File: src/rtl/scan_decoder_pkg.sv
// Shared constants, per-cycle action encoding and the MSB-first one-hot helper for scan_decoder.
package scan_decoder_pkg;

    localparam logic MODE_DIRECT = 1'b0;
    localparam logic MODE_SCAN   = 1'b1;

    // Widest output the helper can build; callers size-cast the result down to their width.
    localparam int unsigned MAX_OUT_W = 64;

    typedef enum logic [1:0] {
        ActOff,
        ActDirect,
        ActHold,
        ActStep
    } action_e;

    function automatic logic [MAX_OUT_W-1:0] onehot_msb(input int unsigned index,
                                                        input int unsigned width);
        logic [MAX_OUT_W-1:0] v;
        v = '0;
        if (index < width && width <= MAX_OUT_W) begin
            v = MAX_OUT_W'(1) << (width - 1 - index);
        end
        return v;
    endfunction

endpackage

File: src/rtl/scan_prescaler.sv
// Scan-rate prescaler: counts enabled cycles and pulses step once count reaches div.
module scan_prescaler #(
    parameter int unsigned DIV_W = 8
) (
    input  logic             clk_i,
    input  logic             rst_ni,
    input  logic             clr_i,
    input  logic             en_i,
    input  logic [DIV_W-1:0] div_i,
    output logic             step_o
);

    logic [DIV_W-1:0] count_q, count_d;

    // >= rather than == so that lowering div below the running count forces an immediate step.
    assign step_o = en_i && !clr_i && (count_q >= div_i);

    always_comb begin
        count_d = count_q;
        if (clr_i) begin
            count_d = '0;
        end else if (en_i) begin
            count_d = step_o ? '0 : count_q + DIV_W'(1);
        end
    end

    always_ff @(posedge clk_i) begin
        if (!rst_ni) begin
            count_q <= '0;
        end else begin
            count_q <= count_d;
        end
    end

endmodule

File: src/rtl/scan_decoder.sv
// Registered binary-to-one-hot decoder with an auto-scan sequencer.
// Define SCAN_DECODER_BLANK_EN to blank the output for one cycle on every scan step (div != 0).
module scan_decoder
    import scan_decoder_pkg::*;
#(
    parameter int unsigned SEL_W = 3,
    parameter int unsigned DIV_W = 8
) (
    input  logic                clk,
    input  logic                rst_n,
    input  logic                en,
    input  logic                mode,
    input  logic [SEL_W-1:0]    sel,
    input  logic [DIV_W-1:0]    div,
    output logic [2**SEL_W-1:0] out,
    output logic [SEL_W-1:0]    idx,
    output logic                wrap
);

    localparam int unsigned OUT_W = 2 ** SEL_W;

    logic [OUT_W-1:0] out_q, out_d;
    logic [SEL_W-1:0] idx_q, idx_d;
    logic             wrap_q, wrap_d;
    logic [SEL_W-1:0] idx_inc;
    logic             scan_en;
    logic             step;
    action_e          act;

    assign scan_en = en && (mode == MODE_SCAN);
    assign idx_inc = idx_q + SEL_W'(1);

    // Count is held at zero outside enabled scan, so each scan entry starts a fresh period.
    scan_prescaler #(
        .DIV_W(DIV_W)
    ) u_prescaler (
        .clk_i (clk),
        .rst_ni(rst_n),
        .clr_i (!scan_en),
        .en_i  (scan_en),
        .div_i (div),
        .step_o(step)
    );

    always_comb begin
        if (!en) begin
            act = ActOff;
        end else if (mode == MODE_DIRECT) begin
            act = ActDirect;
        end else if (step) begin
            act = ActStep;
        end else begin
            act = ActHold;
        end
    end

    always_comb begin
        idx_d  = idx_q;
        out_d  = '0;
        wrap_d = 1'b0;
        unique case (act)
            ActOff: begin
                // idx keeps its value so scanning can resume where it stopped.
            end
            ActDirect: begin
                idx_d = sel;
                out_d = OUT_W'(onehot_msb(32'(sel), OUT_W));
            end
            ActHold: begin
                out_d = OUT_W'(onehot_msb(32'(idx_q), OUT_W));
            end
            ActStep: begin
                idx_d  = idx_inc;
                wrap_d = (idx_q == {SEL_W{1'b1}});
`ifdef SCAN_DECODER_BLANK_EN
                out_d = (div != '0) ? '0 : OUT_W'(onehot_msb(32'(idx_inc), OUT_W));
`else
                out_d = OUT_W'(onehot_msb(32'(idx_inc), OUT_W));
`endif
            end
            default: begin
            end
        endcase
    end

    always_ff @(posedge clk) begin
        if (!rst_n) begin
            out_q  <= '0;
            idx_q  <= '0;
            wrap_q <= 1'b0;
        end else begin
            out_q  <= out_d;
            idx_q  <= idx_d;
            wrap_q <= wrap_d;
        end
    end

    assign out  = out_q;
    assign idx  = idx_q;
    assign wrap = wrap_q;

endmodule

File: config.mk
export PLATFORM = asap7
export DESIGN_NAME = scan_decoder
export DESIGN_NICKNAME = d
export VERILOG_FILES = /design/src/rtl/scan_decoder_pkg.sv /design/src/rtl/scan_prescaler.sv /design/src/rtl/scan_decoder.sv
export SDC_FILE = /design/constraint.sdc
export NUM_CORES = 1
export LEC_CHECK = 0
export BUFFER_PORTS_ARGS = -buffer_cell BUFx2_ASAP7_75t_R
export CAP_MARGIN = 20
export CORE_ASPECT_RATIO = 1.25
export CORE_MARGIN = 3
export CORE_UTILIZATION = 55
export CORNER = WC
export CTS_BUF_LIST = BUFx4_ASAP7_75t_R
export CTS_CLUSTER_SIZE = 8
export DETAILED_ROUTE_END_ITERATION = 8
export PLACE_DENSITY = 0.79
export SYNTH_ARGS = -nofsm -noshare
export SYNTH_HDL_FRONTEND = slang
export SYNTH_HIERARCHICAL = 1
export SYNTH_MINIMUM_KEEP_SIZE = 0
export SYNTH_SLANG_ARGS = --single-unit
export TNS_END_PERCENT = 50
File: constraint.sdc
# times in ps, capacitances in fF
create_clock -name clk -period 620 [get_ports clk]
set_input_delay 31 -clock clk [delete_from_list [all_inputs] [get_ports clk]]
set_output_delay 31 -clock clk [all_outputs]
set_load 2 [all_outputs]
File: asap7_excerpts/config.mk
# Excerpt of asap7/config.mk
# The design's config.mk overrides what is set with ?=.
export DONT_USE_CELLS          = *x1p*_ASAP7* *xp*_ASAP7*
export DONT_USE_CELLS          += SDF* ICG*
export IO_PLACER_H             ?= M4
export IO_PLACER_V             ?= M5
export MIN_ROUTING_LAYER       ?= M2
export MIN_CLK_ROUTING_LAYER   ?= M4
export MAX_ROUTING_LAYER       ?= M7
File: asap7_excerpts/tech.lef
# Excerpt of asap7/lef/asap7_tech_1x_201209.lef
LAYER M1
  TYPE ROUTING ;
  DIRECTION VERTICAL ;
  PITCH 0.036 ;
  WIDTH 0.018 ;
END M1
LAYER M2
  TYPE ROUTING ;
  DIRECTION HORIZONTAL ;
  WIDTH 0.018 ;
  PITCH 0.045 0.036 ;
END M2
LAYER M3
  TYPE ROUTING ;
  DIRECTION VERTICAL ;
  PITCH 0.036 ;
  WIDTH 0.018 ;
END M3
LAYER M4
  TYPE ROUTING ;
  DIRECTION HORIZONTAL ;
  PITCH 0.048 ;
  WIDTH 0.024 ;
END M4
LAYER M5
  TYPE ROUTING ;
  DIRECTION VERTICAL ;
  PITCH 0.048 ;
  WIDTH 0.024 ;
END M5
LAYER M6
  TYPE ROUTING ;
  DIRECTION HORIZONTAL ;
  PITCH 0.064 ;
  WIDTH 0.032 ;
END M6
LAYER M7
  TYPE ROUTING ;
  DIRECTION VERTICAL ;
  PITCH 0.064 ;
  WIDTH 0.032 ;
  TYPE ROUTING ;
  DIRECTION VERTICAL ;
END M7
# Excerpt of asap7/lef/asap7sc7p5t_28_R_1x_220121a.lef
SITE asap7sc7p5t
  CLASS CORE ;
  SIZE 0.054 BY 0.270 ;
END asap7sc7p5t
File: asap7_excerpts/setRC.tcl
# Excerpt of asap7/setRC.tcl
# Resistance in kohm and capacitance in fF, per um of wire. Final timing uses extracted values instead.
set_layer_rc -layer M2 -resistance 4.62311E-02 -capacitance 1.84542E-01
set_layer_rc -layer M3 -resistance 3.63251E-02 -capacitance 1.53955E-01
set_layer_rc -layer M4 -resistance 2.03083E-02 -capacitance 1.89434E-01
set_layer_rc -layer M5 -resistance 1.93005E-02 -capacitance 1.71593E-01
set_layer_rc -layer M6 -resistance 1.18619E-02 -capacitance 1.76146E-01
set_layer_rc -layer M7 -resistance 1.25311E-02 -capacitance 1.47030E-01
set_wire_rc -signal -resistance 3.23151E-02 -capacitance 1.73323E-01
set_wire_rc -clock -resistance 5.13971E-02 -capacitance 1.44549E-01
File: asap7_excerpts/cells.lib
/* Parts of the Liberty data used for synthesis and timing (excerpt, values as in the source).
   Cells: for some kinds of gate, the type with the most instances after synthesis. Some cells of
   the worst setup path after layout are included. Some of that path's arcs have their delay table,
   with only the index points near the path's slews and loads. Where several tables fit an arc's
   edges, the slowest sets its delay; tables that set no delay on this path are left out. Units and
   nominal conditions, the same in each file, are given once. Other cells, attributes and tables are
   omitted. */
/* asap7/lib/NLDM/asap7sc7p5t_AO_RVT_SS_nldm_211120.lib.gz */
library (asap7sc7p5t_AO_RVT_SS_nldm_211120) {
  delay_model : table_lookup;
  capacitive_load_unit (1,ff);
  leakage_power_unit : "1pW";
  time_unit : "1ps";
  voltage_unit : "1V";
  nom_temperature : 100;
  nom_voltage : 0.63;
  operating_conditions (PVT_0P63V_100C) {
    process : 1;
    temperature : 100;
    voltage : 0.63;
  }
  lu_table_template (delay_template_7x7_x1) {
    variable_1 : input_net_transition;
    variable_2 : total_output_net_capacitance;
  }
  cell (AOI21x1_ASAP7_75t_R) {
    area : 0.11664;
    pin (Y) {
      direction : output;
      function : "(!A1 * !B) + (!A2 * !B)";
      max_capacitance : 23.04;
      timing () {
        related_pin : "B";
        timing_sense : negative_unate;
        timing_type : combinational;
        when : "(A1 * !A2)";
        cell_rise (delay_template_7x7_x1) {
          index_1 ("10, 20");
          index_2 ("0.72, 1.44, 2.88");
          values ( \
            "16.4854, 21.2389, 30.6509", \
            "19.4792, 24.1901, 33.5064" \
          );
        }
      }
    }
    pin (A1) {
      direction : input;
      capacitance : 1.02945;
    }
    pin (A2) {
      direction : input;
      capacitance : 0.885352;
    }
    pin (B) {
      direction : input;
      capacitance : 1.06635;
    }
  }
}
/* asap7/lib/NLDM/asap7sc7p5t_INVBUF_RVT_SS_nldm_220122.lib.gz */
library (asap7sc7p5t_INVBUF_RVT_SS_nldm_211120) {
  cell (INVx1_ASAP7_75t_R) {
    area : 0.04374;
    leakage_power () {
      value : 707.158;
    }
    pin (Y) {
      direction : output;
      function : "!A";
      max_capacitance : 46.08;
    }
    pin (A) {
      direction : input;
      capacitance : 0.578766;
    }
  }
}
/* asap7/lib/NLDM/asap7sc7p5t_OA_RVT_SS_nldm_211120.lib.gz */
library (asap7sc7p5t_OA_RVT_SS_nldm_211120) {
  lu_table_template (delay_template_7x7_x1) {
    variable_1 : input_net_transition;
    variable_2 : total_output_net_capacitance;
  }
  cell (OA33x2_ASAP7_75t_R) {
    area : 0.1458;
    pin (Y) {
      direction : output;
      function : "(A1 * B1) + (A1 * B2) + (A1 * B3) + (A2 * B1) + (A2 * B2) + (A2 * B3) + (A3 * B1) + (A3 * B2) + (A3 * B3)";
      max_capacitance : 92.16;
      timing () {
        related_pin : "A3";
        timing_sense : positive_unate;
        timing_type : combinational;
        when : "(!A1 * !A2 * B1 * B2 * !B3)";
        cell_fall (delay_template_7x7_x1) {
          index_1 ("5, 10, 20");
          index_2 ("1.44, 2.88");
          values ( \
            "60.6456, 67.6381", \
            "61.7735, 68.7491", \
            "63.9563, 70.936" \
          );
        }
      }
    }
    pin (A1) {
      direction : input;
      capacitance : 0.47547;
    }
    pin (A2) {
      direction : input;
      capacitance : 0.447283;
    }
    pin (A3) {
      direction : input;
      capacitance : 0.509;
    }
    pin (B1) {
      direction : input;
      capacitance : 0.507334;
    }
    pin (B2) {
      direction : input;
      capacitance : 0.487607;
    }
    pin (B3) {
      direction : input;
      capacitance : 0.543279;
    }
  }
}
/* asap7/lib/NLDM/asap7sc7p5t_SEQ_RVT_SS_nldm_220123.lib */
library (asap7sc7p5t_SEQ_RVT_SS_nldm_220123) {
  lu_table_template (delay_template_7x7) {
    variable_1 : input_net_transition;
    variable_2 : total_output_net_capacitance;
  }
  cell (DFFHQNx1_ASAP7_75t_R) {
    area : 0.2916;
    leakage_power () {
      value : 3148.24;
    }
    pin (QN) {
      direction : output;
      function : "IQN";
      max_capacitance : 46.08;
      timing () {
        related_pin : "CLK";
        timing_sense : non_unate;
        timing_type : rising_edge;
        cell_rise (delay_template_7x7) {
          index_1 ("10, 20, 40");
          index_2 ("1.44, 2.88, 5.76, 11.52");
          values ( \
            "78.3365, 90.8545, 111.962, 149.964", \
            "82.0118, 94.5251, 115.641, 153.635", \
            "88.81, 101.323, 122.435, 160.434" \
          );
        }
      }
    }
    pin (CLK) {
      direction : input;
      capacitance : 0.446638;
    }
    pin (D) {
      direction : input;
      capacitance : 0.524726;
    }
    ff (IQN,IQNN) {
      clocked_on : "CLK";
      next_state : "!D";
    }
  }
}
/* asap7/lib/NLDM/asap7sc7p5t_SIMPLE_RVT_SS_nldm_211120.lib.gz */
library (asap7sc7p5t_SIMPLE_RVT_SS_nldm_211120) {
  lu_table_template (delay_template_7x7_x1) {
    variable_1 : input_net_transition;
    variable_2 : total_output_net_capacitance;
  }
  cell (AND2x4_ASAP7_75t_R) {
    area : 0.1458;
    pin (Y) {
      direction : output;
      function : "(A * B)";
      max_capacitance : 184.32;
      timing () {
        related_pin : "B";
        timing_sense : positive_unate;
        timing_type : combinational;
        cell_fall (delay_template_7x7_x1) {
          index_1 ("10, 20");
          index_2 ("2.88, 5.76");
          values ( \
            "28.8199, 33.4569", \
            "32.4194, 37.0414" \
          );
        }
      }
    }
    pin (A) {
      direction : input;
      capacitance : 0.952813;
    }
    pin (B) {
      direction : input;
      capacitance : 0.914873;
    }
  }
  cell (AND4x2_ASAP7_75t_R) {
    area : 0.11664;
    leakage_power () {
      value : 2312.82;
    }
    pin (Y) {
      direction : output;
      function : "(A * B * C * D)";
      max_capacitance : 92.16;
    }
    pin (A) {
      direction : input;
      capacitance : 0.551918;
    }
    pin (B) {
      direction : input;
      capacitance : 0.510145;
    }
    pin (C) {
      direction : input;
      capacitance : 0.506516;
    }
    pin (D) {
      direction : input;
      capacitance : 0.524189;
    }
  }
  cell (OR3x1_ASAP7_75t_R) {
    area : 0.08748;
    pin (Y) {
      direction : output;
      function : "(A) + (B) + (C)";
      max_capacitance : 46.08;
      timing () {
        related_pin : "A";
        timing_sense : positive_unate;
        timing_type : combinational;
        cell_fall (delay_template_7x7_x1) {
          index_1 ("10, 20");
          index_2 ("0.72, 1.44, 2.88");
          values ( \
            "41.0128, 46.5391, 55.5728", \
            "43.2267, 48.7517, 57.772" \
          );
        }
      }
    }
    pin (A) {
      direction : input;
      capacitance : 0.549179;
    }
    pin (B) {
      direction : input;
      capacitance : 0.510903;
    }
    pin (C) {
      direction : input;
      capacitance : 0.511424;
    }
  }
  cell (XNOR2x2_ASAP7_75t_R) {
    area : 0.16038;
    pin (Y) {
      direction : output;
      function : "(A * B) + (!A * !B)";
      max_capacitance : 92.16;
      timing () {
        related_pin : "A";
        timing_sense : negative_unate;
        timing_type : combinational;
        when : "!B";
        cell_fall (delay_template_7x7_x1) {
          index_1 ("40, 80");
          index_2 ("1.44, 2.88, 5.76");
          values ( \
            "62.1239, 67.681, 76.6786", \
            "70.9354, 76.5282, 85.5282" \
          );
        }
      }
    }
    pin (A) {
      direction : input;
      capacitance : 0.902191;
    }
    pin (B) {
      direction : input;
      capacitance : 0.858791;
    }
  }
}
Use of the excerpt's cells after synthesis
- instances and area (cell ; number ; area (um^2)):
    DFFHQNx1 ; 20 ; 5.832
    INVx1 ; 18 ; 0.787
    AND4x2 ; 8 ; 0.933
    XNOR2x2 ; 5 ; 0.802
    OR3x1 ; 5 ; 0.437
    AOI21x1 ; 3 ; 0.350
    AND2x4 ; 1 ; 0.146
    OA33x2 ; 1 ; 0.146
    types not in the excerpt (29) ; 66 ; 7.305
    total ; 127 ; 16.738

Slew, load and delay along the final worst setup path
Loads are pin plus wire capacitance. Wire resistance can move a delay away from a plain table lookup.
- kind: reg-to-reg
- launch clock arrival: 74.4 ps
- arc by arc (cell ; timing arc ; edge in and out ; wire delay to the input (ps) ; slew at the input (ps) ; fanout ; output load (fF) ; cell delay (ps)):
    DFFHQNx1 ; CLK -> QN ; rise -> rise ; 0.0 ; 34.9 ; 4 ; 3.02 ; 100.5
    XNOR2x2 ; A -> Y ; rise -> fall ; 0.2 ; 61.2 ; 1 ; 0.59 ; 63.5
    OR3x1 ; A -> Y ; fall -> fall ; 0.0 ; 15.1 ; 2 ; 1.18 ; 45.7
    OA21x2 ; A2 -> Y ; fall -> fall ; 0.0 ; 23.4 ; 1 ; 0.60 ; 38.2
    OA33x2 ; A3 -> Y ; fall -> fall ; 0.0 ; 13.5 ; 2 ; 1.24 ; 61.5
    INVx1 ; A -> Y ; fall -> rise ; 0.1 ; 25.4 ; 9 ; 7.35 ; 59.6
    XNOR2x2 ; B -> Y ; rise -> fall ; 0.5 ; 113.2 ; 1 ; 0.97 ; 72.1
    AND2x4 ; B -> Y ; fall -> fall ; 0.1 ; 17.8 ; 2 ; 1.70 ; 29.7
    AOI21x1 ; B -> Y ; fall -> rise ; 0.1 ; 12.1 ; 4 ; 2.62 ; 29.4
    AND4x2 ; C -> Y ; rise -> rise ; 0.3 ; 54.6 ; 1 ; 0.88 ; 58.6
- data arrival time: 634.8 ps
- required time: 675.1 ps
- setup slack: 40.3 ps

==> impl_metrics.yaml <==
run_status:
  outcome: "finished, final reports clean"
global_route:
  grt_usage: 0.0294
  grt_pass1_vias: 1128
  grt_pass1_wl_um: 514
  grt_max_degree: 13
  grt-ovfl-total: 0
hold_path:
  whs_path_depth: 3
  min_from: "sel[2]"
  worstHoldPathType: "in2reg"
  hold_path_end: "idx[2]"
yosys:
  synth_seq_area_share: 0.348
  ys_async_sr_fraction: 0
  synthFlopType: "DFFHQNx1"
  syn_area_um2: 16.7
  ys_warn_count: 33
  avgSynthCellArea_um2: 0.132
  synth_nets: 142
  synth_cells: 127
  yosysUniqueCellTypes: 37
  synth_seq_cells: 20
clock_tree:
  insertion_delay_ps: 74
  htree_levels: 1
  cts_sinks: 20
  cts-root-buf: "BUFx4"
  cts-buffers-inserted: 3
  cts.repair.resized: 0
  clkTransAtPathRegs_ps: 35
  cts_tree: "built"
  clk_path_buf_depth: 2
floorplanning:
  die_area_um2: 133
  start_util: 0.607
  die_h_um: 12.2
  rows: 21
  coreArea_um2: 27.6
  io_pins: 27
  die_w_um: 10.9
routing:
  vias: 1164
  wl_m2_um: 120
  routed_via_density: 5.88
  top_layer_used: "M5"
  wl_um: 324
  wire_per_inst_um: 1.64
  antenna_left: 0
  drcViolationCount: 0
  wl_m4_um: 47
  wl_m3_um: 135
  first_iter_violations: 35
  drtPass1Iterations: 2
setup_path:
  path_common_cell: "XNOR2x2"
  crit_chain: "XNOR2x2 > OR3x1 > OA21x2 > OA33x2 > INVx1 > XNOR2x2 > AND2x4 > AOI21x1 > AND4x2"
  slowest_stage: "DFFHQNx1"
  crit_arrival_ps: 635
  reg2reg_depth: 9
  cp_slowest_stage_delay_ps: 101
  regToRegEndpoint: "out[1]"
  r2r-start: "u_prescaler/count_q[6]"
  worstPathMaxFanout: 9
  r2r_setup_slack_ps: 40
  startpoint_type: "flip-flop"
  required_ps: 675
  worstSetupEndpointType: "flip-flop"
  crit_type: "reg2reg"
power_and_ir_drop:
  vdd_ir_drop_max_v: 0.00207
  power_density_nw_per_um2: 2850
  leakage_nw: 246
  finalPower_mw: 0.0569
final_layout:
  mostFrequentLayoutCell: "BUFx2"
  nNetsFinal: 172
  final_cell_count_no_fill: 198
  areaGrowthSynthToFinish_pct: 19.5
  final_cell_mix: "BUFx2 (30), DFFHQNx1 (20), INVx1 (18)"
  drive_gt1_frac: 0.500
  num_antenna_cells: 0
sta:
  hold_viol_final: 0
  relSlewSlack: 0.646
  fin_crit_ps: 580
  period_share: 0.935
  slew_viol_final: 0
  setup_viol: 0
  rsz0062_at_grt: "no"
  tightest_slew_ps: 113
  skew_ps: 3.74
  setup_tns_ps: 0
  fmax_mhz: 1730
run:
  drv_cap: 0
place:
  dp.cells: 193
  hpwlAfterDp_um: 272
  gp_congestion: 0.495
  port_buffers: 26
==> worst max-delay path, delay by kind of cell (launching register included) <==
kind | cells | cell delay [ps]
and+or+nand+nor | 3 | 134
xor gates and xnor gates | 2 | 136
AOI/OAI and AO/OA | 3 | 129
DFF | 1 | 101
buffers and inverters | 1 | 60
==> registers in the layout, summed over array words and instances (netlist names) <==
| register | cells |
|---|---|
| u_prescaler/count_q | 8 |
| out | 8 |
| idx | 3 |
| wrap | 1 |
==> layout make-up <==
| cell class | count | area (um^2) |
|---|---|---|
| Clock buffer | 3 | 0.306 |
| Clock inverter | 1 | 0.0729 |
| Fill cell | 149 | 7.55 |
| Inverter | 19 | 0.889 |
| Multi-Input combinational cell | 83 | 9.49 |
| Sequential cell | 20 | 5.83 |
| Tap cell | 42 | 1.22 |
| Timing Repair Buffer | 30 | 2.19 |
==> cell families (layout without fill, tap and decap cells) <==
logic type               Yosys count  in the layout  synth area share
AND/OR/NAND/NOR                   51             51             0.310
buffers and inverters             24             53            0.0845
AO/OA/AOI/OAI                     23             23             0.174
flip-flops                        20             20             0.348
XOR/XNOR                           7              7            0.0671
adder cells (fa/ha/maj)            2              2            0.0157
==> what timing repair did <==
action,CTS,global route
hold endpoints to repair,3,0
setup buffers,0,0
hold buffers,1,0
==> worst max path at each step <==
stage,startpoint,endpoint,slack (ps),cells past startpoint
floorplan,u_prescaler/count_q[0],idx[1],28,12
global placement,u_prescaler/count_q[6],out[1],51,9
detailed placement,u_prescaler/count_q[6],out[1],45,9
CTS,u_prescaler/count_q[6],out[1],43,9
global route,u_prescaler/count_q[6],out[1],28,9
finish,u_prescaler/count_q[6],out[1],40,9
==> metrics by stage <==
step	setup WS (ps)	hold WS (ps)	util	area (um^2)
finish	40.3	1.23	0.726	20.0
global placement	50.8	75.7	0.710	19.6
floorplan	28.3	35.2	-	16.7
detailed placement	44.7	76.7	0.710	19.6
CTS	42.9	1.88	0.726	20.0
global route	27.6	1.62	0.726	20.0
==> metal layers <==
metal	track usage	up-vias
M6	0	0
M1	-	498
M5	0.0146	0
M3	0.0507	55
M4	0.0241	10
M7	0	-
M2	0.0562	601
==> Yosys cell counts, drive strengths merged, types with 5 or more instances <==
master / number / area, um^2
AND2: 8 / 0.758
AND4: 11 / 1.24
AO21: 5 / 0.437
INV: 19 / 0.889
DFFHQN: 20 / 5.83
BUF: 5 / 0.525
XNOR2: 5 / 0.802
NAND2: 7 / 0.671
AND3: 9 / 0.846
OR3: 6 / 0.539
==> report_power, final <==
| part | leakage (nW) | total [mW] | switching, mW | internal [mW] |
|---|---|---|---|---|
| Combinational | 189 | 0.00884 | 0.00443 | 0.00422 |
| Clock | 6.01 | 0.0169 | 0.00951 | 0.00738 |
| Sequential | 51.0 | 0.0312 | 0.000515 | 0.0306 |
| Total | 246 | 0.0569 | 0.0145 | 0.0422 |
(Power assumes the default switching activity.)
